--- config.mk ---
export PLATFORM = ihp-sg13g2
export DESIGN_NAME = prog_timer
export DESIGN_NICKNAME = d
export VERILOG_FILES = /design/src/rtl/prog_timer.sv
export SDC_FILE = /design/constraint.sdc
export NUM_CORES = 1
export LEC_CHECK = 0
export ABC_AREA = 1
export BUFFER_PORTS_ARGS = -buffer_cell sg13g2_buf_2
export CAP_MARGIN = 40
export CORE_MARGIN = 22
export CORE_UTILIZATION = 28
export DETAILED_ROUTE_END_ITERATION = 10
export PLACE_DENSITY = 0.43
export SLEW_MARGIN = 5
export SYNTH_ARGS = -nofsm -noshare
export SYNTH_HDL_FRONTEND = slang
export SYNTH_SLANG_ARGS = --single-unit
--- constraint.sdc ---
create_clock -name clk -period 1.95 [get_ports clk]
set_input_delay 0.39 -clock clk [delete_from_list [all_inputs] [get_ports clk]]
set_output_delay 0.39 -clock clk [all_outputs]
set_load 0.01 [all_outputs]
--- src/rtl/prog_timer.sv ---
// Programmable down-counting timer with prescaler, periodic or one-shot mode.
// Emits a registered single-cycle tick at each terminal count.
module prog_timer #(
    parameter int WIDTH = 20,
    parameter int PW    = 8
) (
    input  logic             clk,
    input  logic             rst,
    input  logic             en,
    input  logic             start,
    input  logic             stop,
    input  logic             mode,
    input  logic [WIDTH-1:0] period,
    input  logic [PW-1:0]    presc,
    output logic             tick,
    output logic             busy,
    output logic             done,
    output logic [WIDTH-1:0] count
);

    typedef enum logic [1:0] {IDLE, RUN, DONE} state_t;

    state_t           state, state_n;
    logic [WIDTH-1:0] period_l, cnt, cnt_n;
    logic [PW-1:0]    presc_l, pcnt, pcnt_n;
    logic             mode_l;
    logic             tick_n;
    logic             load;

    always_ff @(posedge clk or posedge rst) begin
        if (rst) begin
            state    <= IDLE;
            cnt      <= '0;
            pcnt     <= '0;
            period_l <= '0;
            presc_l  <= '0;
            mode_l   <= 1'b0;
            tick     <= 1'b0;
        end else begin
            state <= state_n;
            cnt   <= cnt_n;
            pcnt  <= pcnt_n;
            tick  <= tick_n;
            if (load) begin
                period_l <= period;
                presc_l  <= presc;
                mode_l   <= mode;
            end
        end
    end

    // stop beats start, start beats counting; tick is low unless a terminal step occurs
    always_comb begin
        state_n = state;
        cnt_n   = cnt;
        pcnt_n  = pcnt;
        tick_n  = 1'b0;
        load    = 1'b0;
        if (stop) begin
            state_n = IDLE;
            cnt_n   = '0;
            pcnt_n  = '0;
        end else if (start) begin
            load    = 1'b1;
            cnt_n   = period;
            pcnt_n  = '0;
            state_n = RUN;
        end else if (state == RUN && en) begin
            if (pcnt == presc_l) begin
                pcnt_n = '0;
                if (cnt != '0) begin
                    cnt_n = cnt - WIDTH'(1);
                end else begin
                    tick_n = 1'b1;
                    if (mode_l)
                        state_n = DONE;
                    else
                        cnt_n = period_l;
                end
            end else begin
                pcnt_n = pcnt + PW'(1);
            end
        end
    end

    assign busy  = (state == RUN);
    assign done  = (state == DONE);
    assign count = cnt;

endmodule

==> results.yml, run 1 <==
clock_network:
  htree_levels: 4
  clock_latency_ns: 0.29
  cts_tree: "built"
  cts_resized: 0
  path_clk_slew_ns: 0.03
  cts_hold_buf: 0
  numCtsBuffers: 17
  cts.path.max_buffers: 2
  cts.sink_count: 60
  cts-root-buf: "buf_8"
  cts_setup_buffers: 0
worst_setup_path:
  startpoint_type: "register"
  cp.required_ns: 2.12
  slowest_stage: "dfrbpq_1"
  reg2reg_depth: 11
  rr_endpoint: "count[9]"
  reg2reg_slack_ns: 0.28
  critPathArrivalTime_ns: 1.84
  crit_path_end_kind: "register"
  path_class: "reg2reg"
  slowest_delay_ns: 0.24
  cp_cell_sequence: "nor2_2, nand2_2, nor2_2, nand4_1, nor3_2, buf_1, buf_1, nand3_1, nand2_1, nor2b_1, nor2_1"
  path_max_fanout: 8
  r2r_start: "count[0]"
yosys:
  synth_commonest_cells: "nand2_1 (96), nor2_1 (63), dfrbpq_1 (60), inv_1 (52), nand3_1 (43)"
  synth-seq-area-share_pct: 49.1
  syn_avg_cell_area_um2: 13.9
  synth.most_common_cell: "nand2_1"
  synth_nets: 463
  synth_area_mm2: 0.00598
  synth_seq_cells: 60
  synth_ff_type: "dfrbpq_1"
  yosysUniqueCellTypes: 22
  synth_top_area_share_pct: 49.1
  yosysTopAreaCell: "dfrbpq_1"
  synthTopCellsByArea: "dfrbpq_1 (49%), nand2_1 (12%), nor2_1 (7.6%), nand3_1 (6.5%), inv_1 (4.7%)"
  syn_inst: 429
  ys_warn_count: 1
global_route:
  antenna_found_initial: 0
  gr-usage-metal2_pct: 12.8
  grt_overflow_total: 0
  grt_pass1_vias: 3155
  use_metal4_pct: 0
  track_usage_pct: 5.38
  globalRoutemetal3Util_pct: 9.12
  busiest_layer: "Metal2"
  grt_first_pass_wirelength_um: 21300
  grt_max_degree: 17
status:
  violations: "fanout limit"
  status: "finished, violations left"
layout:
  synthToLayoutAreaGrowth_pct: 24.1
  utilization_pct: 35.4
  seq_area_mm2: 0.00294
  fin_nets: 561
  drive_gt1_share_pct: 15.7
  multi_input_area_mm2: 0.00263
  insertedDiodeCount: 0
  num-fill-cells: 1418
hold_path:
  hold_class: "in2reg"
  worst_hold_path.endpoint: "period_l[14]"
  whs_path_depth: 3
  worstHoldStart: "period[14]"
floorplanning:
  start_util_pct: 28.5
  rows: 38
  dieArea_mm2: 0.0362
  die_h_um: 190
  die_x_um: 190
  core-area_mm2: 0.0210
  ioPinCount: 57
  tap_cells: 0
routing:
  vias_per_cell: 5.51
  ant_nets: 0
  first_pass_iters: 4
  vias: 2913
  initialDrtViolationCount: 100
  drc: 0
  post_drt_wl_per_cell_um: 25.8
  wirelength_um: 13600
timing:
  setup_ws_ns: 0.280
  slew_violations: 0
  rsz0062_at_grt: "false"
  setup_viol: 0
  post-route-period-util_pct: 85.6
  hold_viol_final: 0
  drv_fanout: 1
  min_period_ns: 1.67
  worst_pin_slew_ns: 0.281
  slew-limit-headroom_pct: 88.8
  setup_tns_ns: 0
  fin_skew_ns: 0.00807
  fmax_mhz: 599
  whs_ns: 0.281
place:
  dp_slack_ns: 0.264
  gp_congestion: 0.518
  dp_hpwl_um: 10700
  portBuffers: 56
run:
  drv_cap: 0
pwr:
  p_leak_nw: 879
  ir_drop_uv: 8580
  report.power.total_mw: 3.93
  power_density_mw_per_mm2: 529
[metrics by stage]
stage,instance area (um2),instances
2_1_floorplan,5980,429
3_3_place_gp,6650,508
3_5_place_dp,6650,508
4_1_cts,7420,529
5_1_grt,7420,529
6_report,7420,529
[routing by layer]
layer	share of wire (%)	routed length [um]
Metal3	48	6490
Metal5	0	0
Metal4	0.85	116
Metal2	52	7040
[placed cells by master (no fill, tap or decap), drive strengths merged]
cell type	netlist	routed
mux2	8	8
nor3	4	4
nand3	43	43
a21oi	19	19
dfrbpq	60	60
nand3b	3	3
nand2b	1	1
nor4	3	3
o21ai	26	26
nand2	97	97
xor2	9	9
xnor2	4	4
nor2b	16	16
inv	52	56
nor2	66	66
nand4	3	3
buf	15	111
[state kept, by name, indices dropped and copies added, names as in the netlist]
name      cells
count        20
period_l     20
pcnt          8
presc_l       8
state         2
mode_l        1
tick          1
[worst max-delay path, delay by kind of cell, from the launching register on]
kind / cells / cell delay [ns]
flip-flops: 1 / 0.24
AND/OR/NAND/NOR: 9 / 0.92
buffers and inverters: 2 / 0.39
[cell type report]
| cell class | count | share of cell area [%] |
|---|---|---|
| clock buffers | 17 | 10.1 |
| flip-flops and latches | 60 | 39.6 |
| repair buffers | 94 | 10.8 |
| multi-input cells | 302 | 35.4 |
| inverters | 52 | 3.81 |
| clock inverters | 4 | 0.293 |
[worst max path at each step]
stage                end     start  slack (ns)  depth (start not counted)
6_report        count[9]  count[0]        0.28                         11
5_1_grt        count[11]  count[4]        0.09                         11
4_1_cts         count[9]  count[0]        0.25                         11
3_5_place_dp    count[9]  count[0]        0.26                         11
3_3_place_gp    count[9]  count[0]        0.27                         11
2_1_floorplan   count[0]       rst        0.30                          1
[cells by family (layout without fill, tap and decap cells)]
family                 Yosys count  count (layout)  synth area share, %
AO/OA/AOI/OAI                   45              45                 6.82
XOR/XNOR                        13              13                 3.15
buffers and inverters           67             167                 6.89
flip-flops                      60              60                 49.1
multiplexers                     8               8                 2.43
AND/OR/NAND/NOR                236             236                 31.6
[power breakdown]
group	total [mW]	switching (mW)	internal [mW]
Sequential	1.88	0.0639	1.82
Clock	1.70	0.466	1.23
Combinational	0.344	0.193	0.151
Total	3.93	0.723	3.20
Note: power is estimated with default switching activity, not from simulation.
==> inputs of run 2 (changes only) <==
ABC_AREA = 0   (was 1)
PLACE_DENSITY = 0.44   (was 0.43)
TNS_END_PERCENT = 50   (was default)
==> results.yml, run 2 <==
global_route:
  antenna_found_initial: 0
  track_usage_pct: 4.97
  grt_max_degree: 17
  grt_first_pass_wirelength_um: 19200
  grt_pass1_vias: 2873
  grt_overflow_total: 0
worst_setup_path:
  slowest_stage: "or4_1"
  slowest_delay_ns: 0.31
  path_class: "reg2reg"
  cp.required_ns: 2.13
  startpoint_type: "register"
  path_max_fanout: 8
  crit_path_end_kind: "register"
  critPathArrivalTime_ns: 1.85
  cp_cell_sequence: "or4_1, or4_1, or3_1, buf_1, o21ai_1, o21ai_1, mux2_1"
place:
  gp_congestion: 0.508
  portBuffers: 56
  dp_hpwl_um: 9750
pwr:
  p_leak_nw: 844
  ir_drop_uv: 10800
  power_density_mw_per_mm2: 552
yosys:
  synth-seq-area-share_pct: 51.0
  synth_nets: 369
  synth_ff_type: "dfrbpq_1"
  ys_warn_count: 1
  synth_commonest_cells: "dfrbpq_1 (60), o21ai_1 (45), mux2_1 (27), nor2_1 (27), nand2_1 (23)"
  yosysUniqueCellTypes: 32
  synthTopCellsByArea: "dfrbpq_1 (51%), mux2_1 (8.5%), o21ai_1 (7.1%), nor2_1 (3.4%), nand2_1 (2.9%)"
  synth_top_area_share_pct: 51.0
  synth_area_mm2: 0.00576
  syn_inst: 335
  synth.most_common_cell: "dfrbpq_1"
  synth_seq_cells: 60
  yosysTopAreaCell: "dfrbpq_1"
  syn_avg_cell_area_um2: 17.2
clock_network:
  numCtsBuffers: 17
  htree_levels: 4
  cts_hold_buf: 0
  cts_tree: "built"
  cts.sink_count: 60
  cts.path.max_buffers: 2
  clock_latency_ns: 0.29
  cts_resized: 0
  cts_setup_buffers: 0
  cts-root-buf: "buf_8"
  path_clk_slew_ns: 0.03
layout:
  multi_input_area_mm2: 0.00256
  utilization_pct: 35.7
  layout.cells.most_common: "buf_2"
  layout_common_cells: "buf_2 (62), dfrbpq_1 (60), o21ai_1 (45)"
  fin_nets: 464
  num-fill-cells: 1295
  synthToLayoutAreaGrowth_pct: 24.2
  seq_area_mm2: 0.00294
  drive_gt1_share_pct: 19.2
  insertedDiodeCount: 0
timing:
  setup_viol: 0
  slew_violations: 0
  fmax_mhz: 598
  hold_viol_final: 0
  rsz0062_at_grt: "false"
  post-route-period-util_pct: 85.8
  min_period_ns: 1.67
  drv_fanout: 1
  worst_pin_slew_ns: 0.307
  fin_skew_ns: 0.00510
  slew-limit-headroom_pct: 87.7
  setup_tns_ns: 0
floorplanning:
  tap_cells: 0
  core-area_mm2: 0.0200
  dieArea_mm2: 0.0351
  die_h_um: 187
  rows: 37
  start_util_pct: 28.8
  ioPinCount: 57
  die_x_um: 187
routing:
  first_pass_iters: 4
  post_drt_wl_per_cell_um: 29.0
  wirelength_um: 12500
  metal4WireLength_um: 117
  vias_per_cell: 6.10
  ant_nets: 0
  metal3_length_um: 5570
  initialDrtViolationCount: 150
  drc: 0
  metal2Wirelength_um: 6840
  vias: 2635
hold_path:
  hold_class: "in2reg"
status:
  status: "finished, violations left"
  violations: "fanout limit"
run:
  drv_cap: 0
run 2: cell count changes after synthesis, moves of 9 or more:
cell / previous run / this run
nand2_1: 96 / 23
nand3_1: 43 / 7
nor2_1: 63 / 27
inv_1: 52 / 21
mux2_1: 8 / 27
o21ai_1: 26 / 45
nor3_1: 3 / 17
a21o_1: 0 / 12
nor2b_1: 16 / 7
run 2: cell type report:
type | count | share of cell area, %
clock inverters | 4 | 0.304
flip-flops and latches | 60 | 41.1
inverters | 21 | 1.60
multi-input cells | 240 | 35.8
repair buffers | 90 | 10.7
clock buffers | 17 | 10.5
run 2: kinds of logic after synthesis:
group                     after synthesis  share of synthesized area (%)
AOI/OAI and AO/OA                      82                           14.0
xor gates and xnor gates               11                           2.77
buffers and inverters                  35                           4.51
DFF                                    60                           51.0
muxes                                  27                           8.51
and+or+nand+nor                       120                           19.1
run 2: worst max-delay path: cells and delay by family, from the launching register on:
kind	cells	cell delay, ns
buffers and inverters	1	0.18
AO/OA/AOI/OAI	2	0.21
flip-flops	1	0.24
AND/OR/NAND/NOR	3	0.82
multiplexers	1	0.11
run 2: power by group:
part / internal (mW) / switching (mW) / total [mW]
clock network: 1.23 / 0.462 / 1.69
logic: 0.177 / 0.190 / 0.367
registers: 1.82 / 0.0676 / 1.88
total: 3.23 / 0.719 / 3.95
run 2: metal layers:
metal   part of all wire [%]  up-vias  track usage, %
Metal5                     0        -               0
Metal3                    44       24            7.98
Metal2                    55     1196            12.4
Metal1                     -     1415               -
Metal4                  0.93        0               0
run 2: final timing paths:
| path | start | endpoint | slack [ns] | cells past startpoint |
|---|---|---|---|---|
| setup / recovery | count[0] | count[11] | 0.28 | 7 |
| hold / removal | period[16] | period_l[16] | 0.28 | 3 |
| setup reg to reg | count[0] | count[11] | 0.28 | 7 |
| hold reg to reg | period_l[7] | period_l[7] | 0.30 | 2 |
| max in group asynchronous | rst | count[4] | 1.06 | 4 |
| min in group asynchronous | rst | state[1] | 0.46 | 2 |
run 2: stage by stage:
step	instance area, um2	total power, mW	hold slack [ns]	worst slack, ns	std cells
after global placement	6380	2.27	0.293	0.242	411
after floorplan	5760	2.13	0.278	0.300	335
final	7150	3.95	0.276	0.278	432
after global routing	7150	4.08	0.266	0.125	432
after CTS	7150	3.98	0.262	0.230	432
after detailed placement	6380	2.27	0.291	0.229	411
==> inputs of run 3 (changes only) <==
clock period = 1.7 ns   (was 1.95 ns; I/O delays follow)
==> results.yml, run 3 (synthesis results as in run 2) <==
status:
  status: "finished, violations left"
  violations: "fanout limit"
worst_setup_path:
  cp.required_ns: 1.87
  startpoint_type: "register"
  path_max_fanout: 8
  critPathArrivalTime_ns: 1.67
  crit_path_end_kind: "register"
  path_class: "reg2reg"
floorplanning:
  die_h_um: 187
  core-area_mm2: 0.0200
  dieArea_mm2: 0.0351
  tap_cells: 0
  ioPinCount: 57
  die_x_um: 187
  start_util_pct: 28.8
  rows: 37
routing:
  drc: 0
  vias_per_cell: 6.04
  ant_nets: 0
  first_pass_iters: 4
  wirelength_um: 12800
  initialDrtViolationCount: 109
  vias: 2664
  post_drt_wl_per_cell_um: 29.0
timing:
  fin_skew_ns: 0.0162
  rsz0062_at_grt: "false"
  setup_ws_ns: 0.199
  setup_viol: 0
  slew-limit-headroom_pct: 89.6
  min_period_ns: 1.50
  worst_pin_slew_ns: 0.260
  slew_violations: 0
  drv_fanout: 1
  fmax_mhz: 666
  post-route-period-util_pct: 88.3
  hold_viol_final: 0
  setup_tns_ns: 0
global_route:
  grt_pass1_vias: 2842
  track_usage_pct: 5.11
  grt_overflow_total: 0
  grt_max_degree: 17
  grt_first_pass_wirelength_um: 20000
  antenna_found_initial: 0
hold_path:
  hold_class: "in2reg"
pwr:
  p_leak_nw: 838
  ir_drop_uv: 9600
  power_density_mw_per_mm2: 626
  report.power.total_mw: 4.54
layout:
  design_area_mm2: 0.00725
  layout_common_cells: "buf_2 (64), dfrbpq_1 (60), o21ai_1 (45)"
  fin_nets: 473
  insertedDiodeCount: 0
  drive_gt1_share_pct: 20.0
  num-fill-cells: 1298
  synthToLayoutAreaGrowth_pct: 26.0
  layout.cells.most_common: "buf_2"
place:
  gp_congestion: 0.505
  place_area_mm2: 0.00646
  dp_slack_ns: 0.0838
  portBuffers: 56
  dp_hpwl_um: 10000
clock_network:
  clock_latency_ns: 0.30
  path_clk_slew_ns: 0.03
  cts-root-buf: "buf_8"
  cts_tree: "built"
  cts.path.max_buffers: 2
  cts_hold_buf: 0
  numCtsBuffers: 17
  htree_levels: 4
  cts.sink_count: 60
run:
  drv_cap: 0
==> run 3: report_power, final <==
group,switching (mW),internal [mW]
combinational,0.227,0.212
sequential,0.0720,2.08
clock,0.536,1.41
total,0.835,3.71
==> run 3: final timing paths <==
| path | startpoint | endpoint | slack [ns] | depth (start not counted) |
|---|---|---|---|---|
| setup / recovery | pcnt[2] | count[5] | 0.20 | 9 |
| hold / removal | period[9] | period_l[9] | 0.22 | 3 |
| setup reg to reg | pcnt[2] | count[5] | 0.20 | 9 |
| hold reg to reg | period_l[9] | period_l[9] | 0.30 | 2 |
| max in group asynchronous | rst | presc_l[1] | 0.90 | 4 |
| min in group asynchronous | rst | period_l[6] | 0.44 | 2 |
==> run 3: routing by layer <==
metal   share of wire, %  vias up  track usage, %  routed length (um)
Metal5                 0        -               0                   0
Metal4               1.4        0               0                 178
Metal3                45       33            8.31                5770
Metal2                54     1197            12.6                6850
Metal1                 -     1434               -                   -
==> run 3: what timing repair did <==
| item | 4_1_cts | 5_1_grt |
|---|---|---|
| setup buffers | 0 | 2 |
| endpoints found under the setup margin | 0 | 12 |
| hold endpoints to repair | 0 | 0 |
| gates resized for setup | 0 | 1 |
==> run 3: final cells by class <==
cell class              count  area (um2)  area share (%)
flip-flops and latches     60        2940            40.5
clock inverters             4        21.8           0.300
multi-input cells         240        2570            35.4
clock buffers              17         749            10.3
repair buffers             99         858            11.8
inverters                  21         114            1.58
==> run 3: worst max-delay path: stages, from the launching register on <==
cell	delay, ns
dfrbpq_1	0.21
xor2_1	0.12
nor4_1	0.22
nand4_1	0.15
buf_1	0.11
o21ai_1	0.13
buf_2	0.16
buf_8	0.11
o21ai_1	0.05
a21o_1	0.12
==> run 3: through the flow <==
step | std cells | hold slack (ns) | utilization (%)
floorplan | 335 | 0.278 | -
global placement | 418 | 0.290 | 32.3
detailed placement | 418 | 0.294 | 32.3
CTS | 439 | 0.208 | 36.1
global route | 441 | 0.186 | 36.3
finish | 441 | 0.218 | 36.3
